[src/rtl/matmul_sequencer.sv]
// matmul_sequencer: row/col/k loop sequencer for R = A*B + C on an N x N MAC matrix unit,
// producing ROM/RAM addresses, MAC strobes, start/busy/done handshake and a busy-cycle counter.
module matmul_sequencer #(
    parameter int DIM_WIDTH  = 3,
    parameter int ADDR_WIDTH = 7,
    parameter int PIPE_LAT   = 2
) (
    input  logic                  clock,
    input  logic                  reset,
    input  logic                  start,
    input  logic [DIM_WIDTH-1:0]  dim_m1,
    input  logic                  hold,
    output logic                  busy,
    output logic                  done,
    output logic [ADDR_WIDTH-1:0] a_addr,
    output logic [ADDR_WIDTH-1:0] b_addr,
    output logic [ADDR_WIDTH-1:0] c_addr,
    output logic [ADDR_WIDTH-1:0] r_addr,
    output logic                  mac_mult,
    output logic                  mac_add_c,
    output logic                  mac_clear,
    output logic                  r_we,
    output logic [23:0]           cycle_count
);
    localparam int LW = PIPE_LAT > 1 ? $clog2(PIPE_LAT) : 1;

    typedef enum logic [2:0] {IDLE, MULT, DRAIN, ADDC, WRITE, CLEAR, DONE} state_t;

    state_t state, nxt;
    logic [DIM_WIDTH-1:0] row, col, k, n_m1;
    logic [LW-1:0] drain;
    logic [ADDR_WIDTH-1:0] n, rw, cl, kk;
    logic last_k, last_drain, last_elem, stall;

    assign busy       = state != IDLE;
    assign stall      = busy && hold;
    assign last_k     = k == n_m1;
    assign last_drain = drain == LW'(PIPE_LAT - 1);
    assign last_elem  = row == n_m1 && col == n_m1;

    assign mac_mult  = state == MULT && !hold;
    assign mac_add_c = state == ADDC && !hold;
    assign r_we      = state == WRITE && !hold;
    assign mac_clear = state == CLEAR && !hold;
    assign done      = state == DONE && !hold;

    // Counters are zero whenever the sequencer is idle, so addresses read 0 there.
    assign n  = ADDR_WIDTH'(n_m1) + 1'b1;
    assign rw = ADDR_WIDTH'(row);
    assign cl = ADDR_WIDTH'(col);
    assign kk = ADDR_WIDTH'(k);
    assign a_addr = rw * n + kk;
    assign b_addr = kk * n + cl;
    assign c_addr = rw * n + cl;
    assign r_addr = rw * n + cl;

    always_ff @(posedge clock)
        state <= reset ? IDLE : nxt;

    always_comb begin
        nxt = state;
        if (!stall)
            case (state)
                IDLE:    nxt = start ? MULT : IDLE;
                MULT:    nxt = last_k ? (PIPE_LAT == 0 ? ADDC : DRAIN) : MULT;
                DRAIN:   nxt = last_drain ? ADDC : DRAIN;
                ADDC:    nxt = WRITE;
                WRITE:   nxt = last_elem ? DONE : CLEAR;
                CLEAR:   nxt = MULT;
                DONE:    nxt = IDLE;
                default: nxt = IDLE;
            endcase
    end

    always_ff @(posedge clock) begin
        if (reset) begin
            row         <= '0;
            col         <= '0;
            k           <= '0;
            n_m1        <= '0;
            drain       <= '0;
            cycle_count <= '0;
        end else if (state == IDLE) begin
            if (start) begin
                n_m1        <= dim_m1;
                row         <= '0;
                col         <= '0;
                k           <= '0;
                drain       <= '0;
                cycle_count <= '0;
            end
        end else begin
            if (cycle_count != '1)
                cycle_count <= cycle_count + 24'd1;
            if (!hold)
                case (state)
                    MULT:  k <= last_k ? '0 : k + 1'b1;
                    DRAIN: drain <= last_drain ? '0 : drain + 1'b1;
                    CLEAR: begin
                        col <= col == n_m1 ? '0 : col + 1'b1;
                        if (col == n_m1)
                            row <= row + 1'b1;
                    end
                    DONE: begin
                        row <= '0;
                        col <= '0;
                    end
                    default: ;
                endcase
        end
    end
endmodule
[config.mk]
export PLATFORM = asap7
export DESIGN_NAME = matmul_sequencer
export DESIGN_NICKNAME = d
export VERILOG_FILES = /design/src/rtl/matmul_sequencer.sv
export SDC_FILE = /design/constraint.sdc
export NUM_CORES = 1
export LEC_CHECK = 0
export ABC_AREA = 1
export BUFFER_PORTS_ARGS = -buffer_cell BUFx2_ASAP7_75t_R
export CAP_MARGIN = 10
export CORE_UTILIZATION = 45
export CORNER = TC
export CTS_CLUSTER_DIAMETER = 15
export CTS_CLUSTER_SIZE = 24
export DETAILED_ROUTE_END_ITERATION = 10
export PLACE_DENSITY = 0.71
export SLEW_MARGIN = 20
export SYNTH_ARGS = -nofsm -noshare
export SYNTH_HDL_FRONTEND = slang
export SYNTH_SLANG_ARGS = --single-unit
[constraint.sdc]
# times in ps, capacitances in fF
create_clock -name clock -period 816 [get_ports clock]
set_input_delay 81.6 -clock clock [delete_from_list [all_inputs] [get_ports clock]]
set_output_delay 81.6 -clock clock [all_outputs]
set_load 0.5 [all_outputs]
==> flow_summary.yaml, run 1 <==
grt:
  grt_remaining_overflow: 0
  grt_pass1_vias: 3688
  grt_usage: 0.0730
  grt_first_pass_wirelength_um: 1610
  grt_max_degree: 33
cts:
  insertion_delay_ps: 59
  clock-sinks: 40
  cts_setup_buffers: 0
  h-tree-depth: 2
  clk_pin_slew_ps: 27
  holdBufCountCts: 0
  cts_root_buf: "BUFx4"
  clock_path_buffers: 2
  cts_tree: "built"
  cts_made_buffers: 5
  cts_resized: 0
floorplan:
  initial_core_util: 0.463
  core_um2: 113
  dieArea_um2: 163
  row_count: 39
  ioPinCount: 65
  die_w_um: 12.8
  die_h_um: 12.8
synth:
  ys_ff_latch: 40
  synth_cells: 459
  synth.area.top_cells: "DFFHQNx1 22%, NAND2x1 11%, AOI21x1 9.2%"
  yosys.area.top_type_share: 0.224
  synth_cell_type_count: 32
  synth_top_area_cell: "DFFHQNx1"
  syn_avg_cell_area_um2: 0.114
  seq_area_frac_synth: 0.224
  yosysWarnings: 1
  syn_area_um2: 52.1
finish:
  final_cell_area_um2: 57.9
  n_fill_cell: 626
  drive_above_1_share: 0.273
  antennaDiodeCount: 0
  nets: 521
  syn_to_final_growth_pct: 11.1
place:
  gp_congestion: 0.541
  io_buffers: 60
  place_ws_ps: 232
  hpwl_um: 766
  placed_cell_area_um2: 56.8
timing:
  hold_violations: 0
  fmax_mhz: 1540
  fin_crit_ps: 650
  finalSetupTns_ps: 0
  finalSetupViolCount: 0
  whs_ps: 52.7
  worst_pin_slew_ps: 200
  finalWorstSetupSlack_ps: 166
  finalCritPeriodShare: 0.797
  skew_ps: 4.19
  slew_headroom: 0.374
  drv_slew: 0
  rsz0062_at_grt: "false"
worst_setup_path:
  startpoint_type: "flip-flop"
  crit_type: "reg2out"
  cp_max_fo: 10
  required_ps: 734
  arrival_ps: 569
  worst_setup_path_end_kind: "primary output"
hold_path:
  min_path_type: "in2reg"
power:
  power.density_mw_per_mm2: 4380
  vdd_ir_drop_max_mv: 1.53
  p_leak_uw: 0.0528
route:
  firstDrtPassIters: 3
  drc_errors: 0
  drt_wl_total_um: 951
  drtIter0Drc: 50
  wl_m2_um: 377
  dr_wl_m4_um: 72
  antenna_left: 0
  num_vias: 3681
  detail_route.vias_per_cell: 6.30
  dr_wl_m3_um: 473
  wl_per_cell_um: 1.63
status:
  outcome: "complete, no violations"
flow_run:
  drv_cap: 0
## where the power goes
group,switching (uW),internal [uW]
Sequential,14.1,69.3
Clock,23.0,13.2
Combinational,77.7,56.3
## registers in the layout (all words and copies together) (netlist names)
name	count
drain	1
row	3
n_m1	3
cycle_count	24
state	3
col	3
k	3
## cell families after synthesis
kind of cell | after synthesis | synth area share
simple gates | 185 | 0.340
buf+inv | 98 | 0.102
compound gates | 95 | 0.203
flops | 40 | 0.224
xor+xnor | 31 | 0.0954
fa+ha+maj | 9 | 0.0353
other cells | 1 | 0.000839
## routing by layer
| metal | track usage | part of all wire | up-vias |
|---|---|---|---|
| M1 | - | - | 1514 |
| M6 | 0 | 0 | 0 |
| M5 | 0.0181 | 0.028 | 0 |
| M2 | 0.164 | 0.40 | 1975 |
| M4 | 0.0221 | 0.076 | 37 |
| M3 | 0.151 | 0.50 | 155 |
| M7 | 0 | 0 | - |
## final cells by class
| cell class | count | area (um2) | area share |
|---|---|---|---|
| Multi-Input combinational cell | 320 | 35.1 | 0.606 |
| Sequential cell | 40 | 11.7 | 0.201 |
| Timing Repair Buffer | 62 | 4.67 | 0.0806 |
| Inverter | 72 | 3.22 | 0.0557 |
| Tap cell | 78 | 2.27 | 0.0393 |
| Clock buffer | 5 | 0.510 | 0.00881 |
| Clock inverter | 3 | 0.277 | 0.00478 |
| Tie cell | 4 | 0.175 | 0.00302 |
## critical path, cell delays in order (launching register included)
cell	delay, ps
DFFHQNx1	96
NOR2x1	46
XOR2x2	54
NOR2x1	18
FAx1	71
NOR2x1	25
FAx1	99
NOR2x1	39
XOR2x2	43
BUFx2	18
## synth_stat cells, drive strengths merged
library cell / instances
AND2: 14
AND3: 22
AND4: 1
AO21: 21
AO22: 1
AO32: 1
AOI21: 41
AOI211: 2
AOI22: 1
BUF: 26
DFFHQN: 40
FA: 9
INV: 72
NAND2: 68
NAND3: 7
NOR2: 50
NOR3: 6
OA21: 7
OA211: 4
OAI21: 15
OAI22: 2
OR3: 11
OR4: 6
TIELO: 1
XNOR2: 9
XOR2: 22
## stage by stage
step | std cells | util | total power (uW)
6_report | 584 | 0.514 | 254
5_1_grt | 584 | 0.514 | 264
4_1_cts | 582 | 0.512 | 252
3_5_place_dp | 574 | 0.505 | 218
3_3_place_gp | 574 | 0.505 | 216
2_1_floorplan | 462 | - | 202
## placed cells by master (no fill, tap or decap)
cell / netlist / routed
AND2x2: 14 / 14
NAND2x1: 66 / 66
BUFx4: 0 / 5
OAI21x1: 15 / 15
AND3x1: 22 / 22
NAND2x2: 2 / 2
INVx3: 0 / 1
NOR2x2: 4 / 4
NOR2x1: 46 / 46
BUFx2: 22 / 60
OR3x1: 11 / 11
OAI22x1: 2 / 2
TIELOx1: 1 / 4
AOI211x1: 2 / 2
AND4x1: 1 / 1
FAx1: 9 / 9
INVx2: 5 / 5
INVx1: 67 / 67
NOR3x1: 6 / 6
XOR2x2: 22 / 22
NAND3x2: 1 / 1
INVx5: 0 / 2
AO21x1: 21 / 21
NAND3x1: 6 / 6
OA21x2: 7 / 7
XNOR2x2: 9 / 9
BUFx6f: 2 / 2
OR4x1: 6 / 6
AO22x1: 1 / 1
OA211x2: 4 / 4
AO32x1: 1 / 1
AOI21x1: 41 / 41
DFFHQNx1: 40 / 40
AOI22x1: 1 / 1
## worst paths after layout
path	start	endpoint	slack (ps)	cells after the start
max	n_m1[0]$_SDFFE_PP0P_	r_addr[4]	166	9
min	dim_m1[2]	n_m1[2]$_SDFFE_PP0P_	53	2
max reg2reg	state[1]$_SDFFE_PP0N_	col[2]$_SDFFE_PP0P_	409	8
min reg2reg	k[2]$_SDFFE_PP0P_	k[2]$_SDFFE_PP0P_	67	1
Note: power is estimated with default switching activity, not from simulation.
==> run 2: changes to the inputs <==
==> constraint.sdc (replaced) <==
# times in ps, capacitances in fF
create_clock -name clock -period 640 [get_ports clock]
set_input_delay 64 -clock clock [delete_from_list [all_inputs] [get_ports clock]]
set_output_delay 64 -clock clock [all_outputs]
set_load 0.5 [all_outputs]
==> flow_summary.yaml, run 2 (synthesis gave the netlist of run 1 again) <==
worst_setup_path:
  crit_start: "n_m1[0]$_SDFFE_PP0P_"
  crit_path_cell_trace: "NOR2x1 > XOR2x2 > NOR2x1 > XOR2x2 > FAx1 > FAx1 > FAx1 > INVx1 > XOR2x2 > BUFx2"
  required_ps: 576
  worst_setup_path_end_kind: "primary output"
  reg2reg_setup_slack_ps: 234
  critPathSlowestCell: "DFFHQNx1"
  reg2reg_depth: 8
  arrival_ps: 522
  cp_max_fo: 10
  startpoint_type: "flip-flop"
  crit_type: "reg2out"
  r2r_start: "state[1]$_SDFFE_PP0N_"
  slowest_delay_ps: 95
  reg2reg_to: "col[2]$_SDFFE_PP0P_"
timing:
  finalSetupViolCount: 0
  hold_violations: 0
  finalSetupTns_ps: 0
  fmax_mhz: 1710
  drv_slew: 0
  slew_headroom: 0.366
  finalWorstSetupSlack_ps: 54.4
  finalCritPeriodShare: 0.915
  skew_ps: 5.04
  fin_crit_ps: 586
  worst_pin_slew_ps: 203
  rsz0062_at_grt: "false"
finish:
  final_common_cell: "INVx1"
  layout_common_cells: "67 x INVx1, 66 x NAND2x1, 60 x BUFx2"
  antennaDiodeCount: 0
  drive_above_1_share: 0.274
  nets: 522
  largest_reg_flops: 24
  largest-register: "cycle_count"
  n_fill_cell: 603
  syn_to_final_growth_pct: 11.9
cts:
  clock-sinks: 40
  h-tree-depth: 2
  cts_tree: "built"
  clk_pin_slew_ps: 26
  insertion_delay_ps: 59
  cts_root_buf: "BUFx4"
  cts_made_buffers: 5
  clock_path_buffers: 2
power:
  switchingPower_uw: 146
  comb_power_share: 0.507
  power.density_mw_per_mm2: 5790
  p_leak_uw: 0.0536
  switching_share: 0.432
  p_clk_frac: 0.179
  pwr-share-seq: 0.314
  internal_power_uw: 192
  vdd_ir_drop_max_mv: 2.23
status:
  outcome: "complete, no violations"
hold_path:
  hold_end: "n_m1[2]$_SDFFE_PP0P_"
  min_from: "dim_m1[2]"
  min_path_type: "in2reg"
  hold_depth: 2
place:
  gp_congestion: 0.543
  place_ws_ps: 72.3
  io_buffers: 60
  hpwl_um: 753
floorplan:
  die_w_um: 12.8
  dieArea_um2: 163
  die_h_um: 12.8
  initial_core_util: 0.463
  core_um2: 113
  row_count: 39
  ioPinCount: 65
route:
  detail_route.vias_per_cell: 6.34
  dr_wl_m3_um: 460
  num_vias: 3708
  wl_per_cell_um: 1.62
  wl_m2_um: 383
  dr_wl_m4_um: 74
  drc_errors: 0
  antenna_left: 0
  drtIter0Drc: 40
  drt_wl_total_um: 948
  firstDrtPassIters: 3
flow_run:
  drv_cap: 0
grt:
  grt_first_pass_wirelength_um: 1610
  grt_usage: 0.0726
  grt_max_degree: 33
  grt_remaining_overflow: 0
  grt_pass1_vias: 3623
==> run 2: cell count changes in the layout (fill, tap and decap cells not counted), sizes merged <==
cell and delta:
INV -1, BUF +2
==> run 2: worst max-delay path: cells and delay by family (launching register included) <==
family / cells / cell delay, ps
buffers and inverters: 2 / 35
xor gates and xnor gates: 3 / 125
DFF: 1 / 95
and+or+nand+nor: 2 / 66
adders and majority gates: 3 / 142
==> run 2: metal layers <==
layer  track usage  part of all wire  vias to the layer above
M7               0                 0                        -
M6               0                 0                        0
M5          0.0181             0.031                        0
M4          0.0216             0.078                       36
M3           0.148              0.49                      167
M2           0.165              0.40                     1989
M1               -                 -                     1516
==> run 2: power groups by stage <==
stage / registers, uW / clock network [uW] / logic, uW
2_1_floorplan: 98.9 / 0 / 159
3_3_place_gp: 109 / 0 / 166
3_5_place_dp: 110 / 0 / 168
4_1_cts: 106 / 60.9 / 168
5_1_grt: 107 / 62.9 / 181
6_report: 106 / 60.4 / 171
==> run 2: final cells by class <==
cell class | count | area (um2) | area share
Multi-Input combinational cell | 320 | 35.1 | 0.602
Sequential cell | 40 | 11.7 | 0.200
Timing Repair Buffer | 63 | 4.75 | 0.0815
Inverter | 72 | 3.22 | 0.0552
Tap cell | 78 | 2.27 | 0.0390
Clock buffer | 6 | 0.948 | 0.0162
Clock inverter | 2 | 0.190 | 0.00325
Tie cell | 4 | 0.175 | 0.00300
==> run 2: what timing repair did <==
item | 4_1_cts | 5_1_grt
setup buffers | 0 | 1
resized for setup | 0 | 0
hold buffers | 0 | 0
endpoints found under the setup margin | 0 | 9
==> run 2: how the worst max path moves through the flow <==
stage                            to  slack (ps)
final                     b_addr[4]          54
after global routing      b_addr[4]          29
after CTS                 c_addr[4]           7
after detailed placement  c_addr[4]          72
after global placement    r_addr[4]          83
after floorplan           r_addr[4]         132
==> run 2: stage by stage <==
stage / std cells / util / hold slack [ps] / power (uW) / instance area [um2]
floorplan: 462 / - / 68.3 / 258 / 52.2
global placement: 574 / 0.505 / 68.6 / 276 / 56.8
detailed placement: 574 / 0.505 / 69.3 / 277 / 56.8
CTS: 582 / 0.515 / 35.3 / 335 / 58.0
global route: 585 / 0.518 / 34.1 / 352 / 58.3
finish: 585 / 0.518 / 35.9 / 338 / 58.3
==> run 3: changes to the inputs <==
--- a/config.mk
+++ b/config.mk
@@ -8,12 +8,14 @@
 export ABC_AREA = 1
 export BUFFER_PORTS_ARGS = -buffer_cell BUFx2_ASAP7_75t_R
 export CAP_MARGIN = 10
+export CELL_PAD_IN_SITES_DETAIL_PLACEMENT = 1
+export CELL_PAD_IN_SITES_GLOBAL_PLACEMENT = 1
 export CORE_UTILIZATION = 45
 export CORNER = TC
 export CTS_CLUSTER_DIAMETER = 15
 export CTS_CLUSTER_SIZE = 24
 export DETAILED_ROUTE_END_ITERATION = 10
-export PLACE_DENSITY = 0.71
+export PLACE_DENSITY = 0.87
 export SLEW_MARGIN = 20
 export SYNTH_ARGS = -nofsm -noshare
 export SYNTH_HDL_FRONTEND = slang
==> flow_summary.yaml, run 3 (synthesis gave the netlist of run 1 again) <==
status:
  outcome: "complete, no violations"
place:
  hpwl_um: 852
  io_buffers: 60
  dp_cells: 575
  gp_congestion: 0.537
  placed_cell_area_um2: 56.9
cts:
  insertion_delay_ps: 58
  clk_pin_slew_ps: 23
  h-tree-depth: 2
  clock_path_buffers: 2
  cts_root_buf: "BUFx4"
  cts_tree: "built"
  cts_made_buffers: 5
  clock-sinks: 40
  cts_resized: 0
finish:
  final-instance-count-excl-fill: 585
  final_common_cell: "INVx1"
  nets: 523
  layout_common_cells: "67 x INVx1, 66 x NAND2x1, 60 x BUFx2"
  largest-register: "cycle_count"
  final_cell_area_um2: 58.4
  largest_reg_flops: 24
  drive_above_1_share: 0.274
  multi_input_area_um2: 35.1
  syn_to_final_growth_pct: 12.1
  antennaDiodeCount: 0
  regArea_um2: 11.7
  fin_util: 0.519
  n_fill_cell: 855
timing:
  rsz0062_at_grt: "false"
  finalSetupTns_ps: 0
  slew_headroom: 0.394
  worst_pin_slew_ps: 194
  fmax_mhz: 1700
  hold_violations: 0
  drv_slew: 0
  finalSetupViolCount: 0
  finalCritPeriodShare: 0.918
  fin_crit_ps: 587
  skew_ps: 3.94
flow_run:
  drv_cap: 0
worst_setup_path:
  cp_max_fo: 10
  required_ps: 576
  crit_type: "reg2out"
  arrival_ps: 523
  worst_setup_path_end_kind: "primary output"
  startpoint_type: "flip-flop"
grt:
  grt_remaining_overflow: 0
  top_usage_layer: "M2"
  gr-usage-m2: 0.172
  grt_usage: 0.0796
  grt_use_m3: 0.170
  grt_first_pass_wirelength_um: 1740
  use_m4: 0.0216
  grt_max_degree: 33
  grt_pass1_vias: 3830
route:
  detail_route.vias_per_cell: 6.45
  drtIter0Drc: 43
  drt_wl_total_um: 1040
  antenna_left: 0
  wl_per_cell_um: 1.78
  firstDrtPassIters: 3
  num_vias: 3771
  drc_errors: 0
power:
  p_leak_uw: 0.0538
  vdd_ir_drop_max_mv: 2.12
  power.density_mw_per_mm2: 5860
floorplan:
  row_count: 39
  die_w_um: 12.8
  initial_core_util: 0.463
  core_um2: 113
  ioPinCount: 65
  dieArea_um2: 163
  die_h_um: 12.8
hold_path:
  min_path_type: "in2reg"
-- run 3: where the power goes --
group	total, uW	internal, uW	switching [uW]
combinational	174	73.1	101
sequential	106	88.5	17.6
clock	61.9	36.2	25.7
-- run 3: area by class of cell --
cell class / count / area share
Inverter: 72 / 0.0551
Clock buffer: 7 / 0.0197
Sequential cell: 40 / 0.200
Multi-Input combinational cell: 320 / 0.601
Tie cell: 4 / 0.00299
Timing Repair Buffer: 64 / 0.0828
Tap cell: 78 / 0.0389
-- run 3: metal layers --
| metal | up-vias | part of all wire | wire length (um) |
|---|---|---|---|
| M1 | 1516 | - | - |
| M2 | 2063 | 0.39 | 406 |
| M3 | 153 | 0.50 | 526 |
| M4 | 39 | 0.071 | 74 |
| M5 | 0 | 0.033 | 34 |
| M6 | 0 | 0 | 0 |
| M7 | - | 0 | 0 |
-- run 3: through the flow --
stage,hold WS [ps],setup slack (ps),power [uW]
after CTS,36.7,0.615,340
after global placement,68.3,81.8,278
final,38.1,52.6,342
after global routing,35.3,23.9,357
after detailed placement,69.6,66.4,281
after floorplan,68.3,132,258
-- run 3: timing repair --
item | 4_1_cts | 5_1_grt
setup buffers | 0 | 1
hold buffers | 0 | 0
setup endpoints to repair | 0 | 9
-- run 3: final timing paths --
kind / slack (ps) / to / from / cells past startpoint
max reg2reg: 283 / row[0]$_SDFFE_PP0P_ / state[1]$_SDFFE_PP0N_ / 8
min reg2reg: 68 / k[2]$_SDFFE_PP0P_ / k[2]$_SDFFE_PP0P_ / 1
max: 53 / b_addr[4] / n_m1[0]$_SDFFE_PP0P_ / 10
min: 38 / n_m1[2]$_SDFFE_PP0P_ / dim_m1[2] / 2
-- run 3: worst max-delay path, stage by stage, from the launching register on --
cell,delay (ps)
DFFHQNx1,94
NOR2x1,46
XOR2x2,55
NOR2x1,21
XOR2x2,43
FAx1,54
FAx1,56
FAx1,33
INVx1,18
XOR2x2,28
BUFx2,18
